### config.mk
export PLATFORM = ihp-sg13g2
export DESIGN_NAME = dispense_scheduler
export DESIGN_NICKNAME = d
export VERILOG_FILES = /design/src/rtl/dispense_scheduler.sv
export SDC_FILE = /design/constraint.sdc
export NUM_CORES = 1
export LEC_CHECK = 0
export ABC_AREA = 1
export BUFFER_PORTS_ARGS = -buffer_cell sg13g2_buf_2
export CELL_PAD_IN_SITES_DETAIL_PLACEMENT = 1
export CELL_PAD_IN_SITES_GLOBAL_PLACEMENT = 1
export CORE_ASPECT_RATIO = 1.75
export CORE_MARGIN = 20
export CORE_UTILIZATION = 41
export DETAILED_ROUTE_END_ITERATION = 16
export GPL_ROUTABILITY_DRIVEN = 0
export PLACE_DENSITY = 0.88
export SLEW_MARGIN = 20
export SYNTH_ARGS = -nofsm -noshare
export SYNTH_HDL_FRONTEND = slang
export SYNTH_SLANG_ARGS = --single-unit
### constraint.sdc
create_clock -name clk -period 1.7 [get_ports clk]
set_clock_uncertainty 0.2 [all_clocks]
set_input_delay 0.34 -clock clk [delete_from_list [all_inputs] [get_ports clk]]
set_output_delay 0.34 -clock clk [all_outputs]
set_load 0.005 [all_outputs]
### src/rtl/dispense_scheduler.sv
// rtl/dispense_scheduler.sv - round-robin scheduler sharing one dispense motor across vending lanes
// Optional DISPENSE_SCHEDULER_STATS_EN adds the totalVends output counter.
module dispense_scheduler #(
  parameter int NUM_LANES    = 4,
  parameter int MOTOR_CYCLES = 20,
  parameter int GAP_CYCLES   = 5,
  parameter int PEND_W       = 3
) (
  input  logic                         clk,
  input  logic                         reset_n,
  input  logic [NUM_LANES-1:0]         dispenseReq,
  input  logic [NUM_LANES-1:0]         laneEnable,
  output logic                         motorOn,
  output logic [$clog2(NUM_LANES)-1:0] motorSel,
  output logic                         vendDone,
  output logic                         pendingAny,
  output logic [NUM_LANES-1:0]         overflow
`ifdef DISPENSE_SCHEDULER_STATS_EN
  ,
  output logic [15:0]                  totalVends
`endif
);

  localparam int SEL_W   = $clog2(NUM_LANES);
  localparam int TMR_MAX = (MOTOR_CYCLES > GAP_CYCLES) ? MOTOR_CYCLES : GAP_CYCLES;
  localparam int TMR_W   = $clog2(TMR_MAX + 1);
  localparam logic [PEND_W-1:0] PEND_MAX   = '1;
  localparam logic [TMR_W-1:0]  MOTOR_LOAD = TMR_W'(MOTOR_CYCLES - 1);
  localparam logic [TMR_W-1:0]  GAP_LOAD   = TMR_W'(GAP_CYCLES - 1);

  typedef enum logic [1:0] {IDLE, SPIN, GAP} state_t;

  state_t               state, state_nxt;
  logic [TMR_W-1:0]     timer, timer_nxt;
  logic [SEL_W-1:0]     last_grant, grant_lane, sel_nxt;
  logic                 grant_ok, do_grant, motor_nxt, done_nxt, any_nxt;
  logic [NUM_LANES-1:0] prev_req, req_det, eligible, dec, ovf_nxt;
  logic [PEND_W-1:0]    pending  [NUM_LANES];
  logic [PEND_W-1:0]    pend_nxt [NUM_LANES];
  logic [SEL_W-1:0]     cand;
  int                   idx;

  assign req_det = dispenseReq & ~prev_req;

  always_comb begin
    for (int i = 0; i < NUM_LANES; i++) begin
      eligible[i] = (pending[i] != '0) && laneEnable[i];
    end
  end

  // Search starts one past the last grant so every enabled lane gets a turn.
  always_comb begin
    grant_ok   = 1'b0;
    grant_lane = '0;
    idx        = 0;
    cand       = '0;
    for (int off = 0; off < NUM_LANES; off++) begin
      idx  = (int'(last_grant) + 1 + off) % NUM_LANES;
      cand = SEL_W'(idx);
      if (!grant_ok && eligible[cand]) begin
        grant_ok   = 1'b1;
        grant_lane = cand;
      end
    end
  end

  always_comb begin
    state_nxt = state;
    timer_nxt = timer;
    motor_nxt = motorOn;
    sel_nxt   = motorSel;
    done_nxt  = 1'b0;
    do_grant  = 1'b0;
    case (state)
      IDLE: do_grant = grant_ok;
      SPIN: begin
        if (timer == '0) begin
          motor_nxt = 1'b0;
          done_nxt  = 1'b1;
          if (GAP_CYCLES == 0) begin
            state_nxt = IDLE;
          end else begin
            state_nxt = GAP;
            timer_nxt = GAP_LOAD;
          end
        end else begin
          timer_nxt = timer - TMR_W'(1);
        end
      end
      GAP: begin
        // The last cooldown cycle arbitrates directly, so the motor is off exactly GAP_CYCLES cycles.
        if (timer == '0) begin
          state_nxt = IDLE;
          do_grant  = grant_ok;
        end else begin
          timer_nxt = timer - TMR_W'(1);
        end
      end
      default: state_nxt = IDLE;
    endcase
    if (do_grant) begin
      state_nxt = SPIN;
      motor_nxt = 1'b1;
      sel_nxt   = grant_lane;
      timer_nxt = MOTOR_LOAD;
    end
  end

  // A request and a grant on the same lane in one cycle cancel out.
  always_comb begin
    any_nxt = 1'b0;
    for (int i = 0; i < NUM_LANES; i++) begin
      dec[i]      = do_grant && (grant_lane == SEL_W'(i));
      pend_nxt[i] = pending[i];
      ovf_nxt[i]  = overflow[i];
      if (req_det[i] && !dec[i]) begin
        if (pending[i] == PEND_MAX) begin
          ovf_nxt[i] = 1'b1;
        end else begin
          pend_nxt[i] = pending[i] + PEND_W'(1);
        end
      end else if (!req_det[i] && dec[i]) begin
        pend_nxt[i] = pending[i] - PEND_W'(1);
      end
      any_nxt = any_nxt | (pend_nxt[i] != '0);
    end
  end

  always_ff @(posedge clk) begin
    if (!reset_n) begin
      state      <= IDLE;
      timer      <= '0;
      motorOn    <= 1'b0;
      motorSel   <= '0;
      vendDone   <= 1'b0;
      pendingAny <= 1'b0;
      overflow   <= '0;
      prev_req   <= '0;
      last_grant <= SEL_W'(NUM_LANES - 1);
      for (int i = 0; i < NUM_LANES; i++) begin
        pending[i] <= '0;
      end
    end else begin
      state      <= state_nxt;
      timer      <= timer_nxt;
      motorOn    <= motor_nxt;
      motorSel   <= sel_nxt;
      vendDone   <= done_nxt;
      pendingAny <= any_nxt;
      overflow   <= ovf_nxt;
      prev_req   <= dispenseReq;
      if (do_grant) begin
        last_grant <= grant_lane;
      end
      for (int i = 0; i < NUM_LANES; i++) begin
        pending[i] <= pend_nxt[i];
      end
    end
  end

`ifdef DISPENSE_SCHEDULER_STATS_EN
  always_ff @(posedge clk) begin
    if (!reset_n) begin
      totalVends <= '0;
    end else if (done_nxt) begin
      totalVends <= totalVends + 16'd1;
    end
  end
`endif

endmodule
==> flow_summary.toml, run 1 <==
[critical_path]
critPathMostFrequentCell = "nor2_2"
crit_chain = "nor2_2 > nand3_1 > nor2_2 > nor2_2 > nor2_2 > inv_1 > nor2_2 > nor2b_2 > buf_8 > nand3_1 > nand2_1 > a21oi_2 > nor2_2 > nand2_2 > nor2_2 > nand2_1 > nor2b_1 > nor2b_1"
r2r_cells = 18
rr_endpoint = "pendingAny$_SDFF_PN0_"
startpoint_type = "flop"
crit_path_start = "timer[0]$_SDFFE_PN0P_"
critPathSlowestCell = "dfrbpq_2"
max_stage_delay_ps = 210
crit_path_end = "pendingAny$_SDFF_PN0_"
path_class = "reg -> reg"
cp_max_fo = 8
r2r_start = "timer[0]$_SDFFE_PN0P_"
reg2reg_slack_ps = -440
path_buf_inv = 2
end_kind = "flop"
worst_ep_required_time_ps = 1630
cp_top_family = "simple AND/OR/NAND/NOR gates"
cp_num_cells = 18
critPathArrivalTime_ps = 2060

[placed_design]
port_buffers = 18
place_ws_ps = -444.2
dp_hpwl_um = 7417

[route]
vias_per_cell = 5.563
drt-pass1-iter-count = 5
vias = 2726
routed-wl-metal3_um = 3596
wl_metal2_um = 7361
detailroute.wirelength.metal4_um = 990
route.antenna.remaining_nets = 0
drtIter0Drc = 239
drc = 0
wl_per_cell_um = 24.42
wl_um = 11960

[final_layout]
postLayoutCoreUtil = 0.6074
seqCellArea_um2 = 1677
nets = 496
multi_input_area_um2 = 2137
fill_cells = 720
final_common_cell = "buf_1"
area_growth_pct = 41.92
antenna_cells = 0
layout-drive-gt1-share = 0.2735
layout_common_cells = "buf_1 (93), nand2_1 (65), inv_1 (47), nand2_2 (35), tiehi (34)"

[cts]
h-tree-depth = 3
path_clk_slew_ps = 50
cts_tree = "built"
clock-sinks = 34
root_buffer = "buf_4"
cts_buffers = 9
clk_latency_ps = 230
ctsHoldBuffers = 0
clock_path_buffers = 2

[timing]
setup_slack_ps = -435.3
layout_min_cycle_time_ps = 2135
finalHoldViolCount = 0
fmax_ghz = 0.4683
finalSetupViolCount = 17
drv_fanout = 0
worst_pin_slew_ps = 245.1
rsz0062_at_grt = "yes"
slew_viol_final = 0
post-route-period-util = 1.256
relSlewSlack = 0.9023

[floorplanning]
core-area_um2 = 9161
rows = 33
die_x_um = 113.9
tap_cells = 0
die_h_um = 169.4
num_io_pins = 19
start_util = 0.4280
fp.dieArea_um2 = 19290

[logic_synthesis]
synth_seq_area_share = 0.4248
yosys_most_used_dff = "dfrbpq_1"
synth-xor-area-share = 0.007404
ys_warn_count = 1
syn-cell-area_um2 = 3921
synthMuxAreaShare = 0
avgSynthCellArea_um2 = 12.45
yosys.area_share.simple = 0.4082
synth-seq-cells = 34
synth_compound_area_frac = 0.08003
synth_comb_area_leader = "simple AND/OR/NAND/NOR gates"
synth_cell_type_count = 24
netlist_instances = 315

[min_path]
hold_class = "in -> reg"
hold_depth = 3

[pwr]
power_density_nw_per_um2 = 768.7
power_leakage_nw = 186.0
peakVddDrop_v = 0.006484

[run_status]
violations = "setup timing"
status = "complete, but fails checks"

[global_route]
grt_pass1_vias = 2590
grt_pass1_wl_um = 17160
track_usage = 0.08286
grt_max_degree = 9
antenna_found_initial = 0
grt_overflow = 0

[run]
drv_cap = 0
-- cell type report --
class	count	area share
Clock buffer	9	0.02348
Clock inverter	6	0.005869
Inverter	48	0.05054
Multi-Input combinational cell	229	0.3841
Sequential cell	34	0.3013
Tie cell	34	0.04434
Timing Repair Buffer	130	0.1904
-- where the power goes --
part	total, mW	switching (mW)	internal (mW)
logic	2.43	1.43	0.995
clock network	0.425	0.220	0.205
registers	1.42	0.0778	1.35
total	4.28	1.73	2.55
-- metrics by stage --
stage          total power, mW  hold slack [ps]  instance area [µm²]  TNS, ps  cells
3_5_place_dp             3.341            91.54                 5046    -4500    456
5_1_grt                  4.543            42.26                 5565    -6465    490
6_report                 4.278            60.47                 5565    -4257    490
3_3_place_gp             3.235            82.16                 5046    -2951    456
4_1_cts                  3.979            47.34                 5369    -3291    480
2_1_floorplan            2.510            69.34                 4186   -112.7    348
-- routing by layer --
metal,vias to the layer above,track usage,part of all wire
Metal5,-,0,0.0013
Metal4,4,0.007110,0.083
Metal3,136,0.09136,0.30
Metal2,1252,0.2520,0.62
Metal1,1334,-,-
-- kinds of logic (layout without fill, tap and decap cells) --
group | after synthesis | in the layout
flip-flops | 34 | 34
AO/OA/AOI/OAI | 34 | 34
other | 1 | 34
buffers and inverters | 51 | 193
AND/OR/NAND/NOR | 193 | 193
XOR/XNOR | 2 | 2
-- repair_timing --
item,in CTS,in global routing
setup endpoints to repair,21,27
resized for setup,30,38
gates cloned,0,0
setup buffers,10,12
pin swaps,19,29
-- worst reg2reg max path, stage delays in order (launching register included) --
cell and delay, ps:
dfrbpq_2 210, nor2_2 80, nand3_1 140, nor2_2 110
nor2_2 50, nor2_2 70, inv_1 70, nor2_2 120
nor2b_2 190, buf_8 120, nand3_1 140, nand2_1 80
a21oi_2 70, nor2_2 90, nand2_2 70, nor2_2 70
nand2_1 60, nor2b_1 60, nor2b_1 30
-- how the worst min path moves through the flow --
stage,from,end,slack [ps]
4_1_cts,dispenseReq[3],prev_req[3]$_SDFF_PN0_,50
2_1_floorplan,timer[3]$_SDFFE_PP0P_,timer[3]$_SDFFE_PP0P_,70
6_report,dispenseReq[3],prev_req[3]$_SDFF_PN0_,60
5_1_grt,dispenseReq[3],prev_req[3]$_SDFF_PN0_,40
3_3_place_gp,overflow[2]$_SDFFE_PN0P_,overflow[2]$_SDFFE_PN0P_,80
3_5_place_dp,overflow[3]$_SDFFE_PN0P_,overflow[3]$_SDFFE_PN0P_,90
-- cells in the mapped netlist, types with 2 or more instances --
cell type	n	share of area
nand2_1	91	0.17
inv_1	45	0.062
dfrbpq_1	34	0.42
nor2_1	33	0.061
a21oi_1	26	0.060
nand3_1	23	0.053
nor2_2	13	0.036
nand2_2	9	0.025
nand4_1	8	0.022
nand2b_1	5	0.012
nor2b_1	5	0.012
o21ai_1	5	0.012
a22oi_1	3	0.0083
inv_2	3	0.0056
buf_1	2	0.0037
nor2b_2	2	0.0065
-- state kept, by name (all words and copies together) (netlist names) --
signal	flops
prev_req	4
timer	5
motorOn	1
motorSel	2
state	2
pending	12
pendingAny	1
last_grant	2
vendDone	1
overflow	4
(Power assumes the default switching activity.)
==> run 2, diff against run 1 <==
- ABC_AREA: 1 -> not set
- CORE_UTILIZATION: 41 -> 45
- PLACE_DENSITY: 0.88 -> 0.89
- clock period: 1.7 -> 2 ns (I/O delays scaled with it)
==> flow_summary.toml, run 2 <==
[critical_path]
worst_ep_required_time_ps = 1890
critPathSlowestCell = "dfrbpq_1"
startpoint_type = "flop"
reg2reg_slack_ps = 80
crit_chain = "nor2_1 > a221oi_1 > o21ai_1 > buf_1 > nand3_1 > o21ai_1 > o21ai_1 > a221oi_1"
r2r_start = "pending[3][1]$_SDFF_PN0_"
end_kind = "flop"
max_stage_delay_ps = 240
rr_endpoint = "pending[0][0]$_SDFF_PN0_"
path_class = "reg -> reg"
r2r_cells = 8
cp_max_fo = 8
critPathArrivalTime_ps = 1810
critPathMostFrequentCell = "o21ai_1"

[route]
vias_per_cell = 6.184
wl_per_cell_um = 24.63
drc = 0
wl_um = 8571
drtIter0Drc = 122
vias = 2152
drt-pass1-iter-count = 4
route.antenna.remaining_nets = 0

[pwr]
p_int_mw = 1.635
swShare = 0.3335
p_switching_mw = 0.8183
peakVddDrop_v = 0.003628
power_density_nw_per_um2 = 547.5
combPwrFrac = 0.369
clockPowerShare = 0.141
power_leakage_nw = 210.4
p_seq_frac = 0.490

[timing]
finalHoldViolCount = 0
slew_viol_final = 0
worst_pin_slew_ps = 247.0
relSlewSlack = 0.9015
finalSetupViolCount = 0
layout_min_cycle_time_ps = 1923
post-route-period-util = 0.9614
fmax_ghz = 0.5201
fin_tns_setup_ps = 0
drv_fanout = 0

[cts]
cts_buffers = 9
path_clk_slew_ps = 40
clock-sinks = 34
h-tree-depth = 3
cts_tree = "built"
root_buffer = "buf_4"
ctsHoldBuffers = 0
clock_path_buffers = 2
clk_latency_ps = 230

[final_layout]
instances_no_fill = 348
layout-drive-gt1-share = 0.1006
largestRegisters = "pending (12), timer (5)"
seqCellArea_um2 = 1666
multi_input_area_um2 = 1970
largest_register_ffs = 12
fill_cells = 621
largest-register = "pending"
nets = 354
antenna_cells = 0
layout_common_cells = "a21oi_1 (34), dfrbpq_1 (34), tiehi (34), o21ai_1 (33), nor2_1 (31)"
area_growth_pct = 15.31

[logic_synthesis]
netlist_instances = 268
avgSynthCellArea_um2 = 14.50
synth_cell_type_count = 34
synth-seq-cells = 34
ys_top_cells_by_area = "dfrbpq_1 (43%), a21oi_1 (7.9%), o21ai_1 (7.7%)"
syn-cell-area_um2 = 3886
ys_warn_count = 1
synth_seq_area_share = 0.4286
synth_top_cell_by_area = "dfrbpq_1"
yosys_most_used_dff = "dfrbpq_1"
synth_commonest_cells = "a21oi_1 (34), dfrbpq_1 (34), o21ai_1 (33)"
synth_top_area_share = 0.4286

[floorplanning]
num_io_pins = 19
rows = 31
tap_cells = 0
start_util = 0.4733
fp.dieArea_um2 = 17960
die_x_um = 110.3
core-area_um2 = 8212
die_h_um = 162.9

[global_route]
grt_pass1_wl_um = 13340
grt_pass1_vias = 2117
track_usage = 0.06933
antenna_found_initial = 0
metal3_usage = 0.07675
grt_max_degree = 9
gr-usage-metal2 = 0.2149
metal4_usage = 0.006226
grt_overflow = 0
busiest_layer = "Metal2"

[min_path]
min_to = "overflow[3]$_SDFFE_PN0P_"
hold_class = "reg -> reg"
min_from = "overflow[3]$_SDFFE_PN0P_"
hold_depth = 2

[placed_design]
dp_hpwl_um = 6865
dp_cells = 331
port_buffers = 18

[run_status]
status = "finished, final reports clean"

[run]
drv_cap = 0
-- run 2: cell types whose count changed after synthesis, sizes merged, moves of 13 or more --
cell	change
and2	+13
nand2	-88
nand3	-13
o21ai	+28
inv	-29
nor2	-15
-- run 2: layer usage --
layer,wire [µm],vias to the layer above
Metal2,5436,983
Metal1,-,1093
Metal5,0,-
Metal4,480,0
Metal3,2654,76
-- run 2: power by group through the flow --
stage	sequential, mW	combinational (mW)	clock (mW)
floorplan	1.20	0.660	0
global placement	1.21	0.853	0
detailed placement	1.21	0.894	0
CTS	1.20	0.899	0.357
global route	1.21	1.01	0.389
finish	1.20	0.906	0.346
-- run 2: cell type report --
class	count	area share
Timing Repair Buffer	41	0.07368
Clock buffer	9	0.02915
Tie cell	34	0.05506
Clock inverter	6	0.007287
Inverter	19	0.02348
Sequential cell	34	0.3717
Multi-Input combinational cell	205	0.4397
-- run 2: cell families after synthesis --
group,count (synthesis),synth area share
mux,1,0.004669
simple gates,112,0.2586
compound gates,88,0.2287
flops,34,0.4286
other cells,1,0.001867
buf+inv,28,0.06256
xor+xnor,4,0.01494
-- run 2: what timing repair did --
action,4_1_cts,5_1_grt
setup buffers,0,2
gates resized for setup,0,1
setup endpoints to repair,0,2
-- run 2: metrics by stage --
step                area [µm²]  hold slack, ps    util  power [mW]  setup slack (ps)
floorplan                 4126           69.30       -       1.861             239.9
detailed placement        4304           76.43  0.5241       2.107            -7.876
CTS                       4467           87.58  0.5440       2.457             97.22
global route              4482           105.5  0.5457       2.608            -24.23
global placement          4304           73.12  0.5241       2.060             57.09
finish                    4482           90.86  0.5457       2.454             77.23
-- run 2: worst max-delay path: cells and delay by family, from the launching register on --
| family | cells | cell delay, ps |
|---|---|---|
| buffers and inverters | 1 | 130 |
| DFF | 1 | 240 |
| and+or+nand+nor | 2 | 350 |
| AOI/OAI and AO/OA | 5 | 880 |
-- run 2: worst max path at each step --
stage	start	to	cells after the start
after global placement	laneEnable[1]	pendingAny$_SDFF_PN0_	10
after global routing	pending[3][1]$_SDFF_PN0_	pendingAny$_SDFF_PN0_	9
after detailed placement	laneEnable[1]	pendingAny$_SDFF_PN0_	10
final	pending[3][1]$_SDFF_PN0_	pending[0][0]$_SDFF_PN0_	8
after floorplan	laneEnable[1]	pendingAny$_SDFF_PN0_	9
after CTS	pending[3][1]$_SDFF_PN0_	pendingAny$_SDFF_PN0_	9
==> run 3, diff against run 2 <==
- CELL_PAD_IN_SITES_DETAIL_PLACEMENT: 1 -> 0
==> flow_summary.toml, run 3 (synthesis results as in run 2) <==
[run_status]
status = "finished, final reports clean"

[route]
drtIter0Drc = 154
drc = 0
drt-pass1-iter-count = 4
vias_per_cell = 5.913
route.antenna.remaining_nets = 0
vias = 2046
wl_um = 7496
wl_per_cell_um = 21.66

[critical_path]
crit_path_start = "pending[1][2]$_SDFF_PN0_"
r2r_start = "pending[1][2]$_SDFF_PN0_"
critPathMostFrequentCell = "a21oi_1"
path_class = "reg -> reg"
cp_top_family = "simple AND/OR/NAND/NOR gates"
path_buf_inv = 1
critPathArrivalTime_ps = 1790
startpoint_type = "flop"
max_stage_delay_ps = 230
crit_chain = "or3_2 > and2_1 > o21ai_1 > and3_1 > buf_1 > a21oi_1 > nor4_1 > and4_2 > a21oi_1"
worst_ep_required_time_ps = 1910
critPathSlowestCell = "and3_1"
cp_max_fo = 5
end_kind = "flop"

[timing]
relSlewSlack = 0.8930
finalSetupViolCount = 0
rsz0062_at_grt = "no"
fmax_ghz = 0.5296
worst_pin_slew_ps = 268.2
fin_tns_setup_ps = 0
finalHoldViolCount = 0
post-route-period-util = 0.9441
layout_min_cycle_time_ps = 1888
drv_fanout = 0
setup_slack_ps = 111.9
slew_viol_final = 0

[floorplanning]
die_x_um = 110.3
die_h_um = 162.9
rows = 31
num_io_pins = 19
tap_cells = 0
start_util = 0.4733
core-area_um2 = 8212
fp.dieArea_um2 = 17960

[final_layout]
antenna_cells = 0
area_growth_pct = 14.94
largest-register = "pending"
layout_common_cells = "a21oi_1 (34), dfrbpq_1 (34), tiehi (34), o21ai_1 (33), nor2_1 (31)"
seqCellArea_um2 = 1666
multi_input_area_um2 = 1970
largest_register_ffs = 12
fin_area_um2 = 4467
largestRegisters = "pending (12), timer (5)"
fill_cells = 504
instances_no_fill = 346
layout-drive-gt1-share = 0.09827
nets = 352

[pwr]
power_density_nw_per_um2 = 538.8
power_leakage_nw = 244.6
p_switching_mw = 0.7748
swShare = 0.3219
power_mw = 2.407
p_seq_frac = 0.497
clockPowerShare = 0.142
p_int_mw = 1.632
peakVddDrop_v = 0.009856
combPwrFrac = 0.361

[cts]
ctsHoldBuffers = 0
ctsResizeCount = 0
h-tree-depth = 3
clock_path_buffers = 2
root_buffer = "buf_4"
postCtsSetupBuffers = 0
clock-sinks = 34
cts_buffers = 9
cts_tree = "built"
path_clk_slew_ps = 40
clk_latency_ps = 220

[placed_design]
place_ws_ps = 41.67
dp_hpwl_um = 6077
port_buffers = 18
place_area_um2 = 4304
dp_cells = 331

[global_route]
track_usage = 0.06194
grt_pass1_vias = 1944
grt_overflow = 0
antenna_found_initial = 0
grt_pass1_wl_um = 11820
grt_max_degree = 9

[min_path]
hold_class = "reg -> reg"
min_from = "overflow[2]$_SDFFE_PN0P_"

[run]
drv_cap = 0
[run 3: cell types whose count changed in the layout (fill, tap and decap cells not counted)]
cell / change
and3_2: -1
and3_1: +1
buf_1: -2
[run 3: final timing paths]
path / cells past startpoint / end / slack [ps]
worst max-delay path: 9 / pendingAny$_SDFF_PN0_ / 110
worst min-delay path: 2 / overflow[2]$_SDFFE_PN0P_ / 80
worst max register to register: 9 / pendingAny$_SDFF_PN0_ / 110
worst min register to register: 2 / overflow[2]$_SDFFE_PN0P_ / 80
[run 3: area by class of cell]
class | instances | share of cell area
Tie cell | 34 | 0.05524
Clock inverter | 6 | 0.007311
Inverter | 19 | 0.02356
Multi-Input combinational cell | 205 | 0.4411
Clock buffer | 9 | 0.02924
Timing Repair Buffer | 39 | 0.07067
Sequential cell | 34 | 0.3729
[run 3: tightest hold or removal path, cell delays in order, from the launching register on]
cell and delay, ps:
dfrbpq_1 180, a21oi_1 40, nor2_1 30
[run 3: power by group through the flow]
stage / clock, mW / combinational [mW] / sequential (mW)
after floorplan: 0 / 0.660 / 1.20
final: 0.342 / 0.868 / 1.20
after global routing: 0.388 / 0.969 / 1.21
after detailed placement: 0 / 0.863 / 1.21
after global placement: 0 / 0.853 / 1.21
after CTS: 0.357 / 0.868 / 1.20
[run 3: metal layers]
| metal | GRT usage | part of all wire | vias to the layer above | wire [µm] |
|---|---|---|---|---|
| Metal5 | 0 | 0.0071 | - | 53 |
| Metal4 | 0 | 0.077 | 5 | 574 |
| Metal3 | 0.07356 | 0.33 | 60 | 2486 |
| Metal2 | 0.1909 | 0.58 | 890 | 4381 |
| Metal1 | - | - | 1091 | - |
[run 3: per-stage QoR]
stage,util,hold WS (ps)
after floorplan,-,69.30
after global placement,0.5241,73.12
after global routing,0.5440,101.3
after CTS,0.5440,88.64
after detailed placement,0.5241,77.24
final,0.5440,82.77
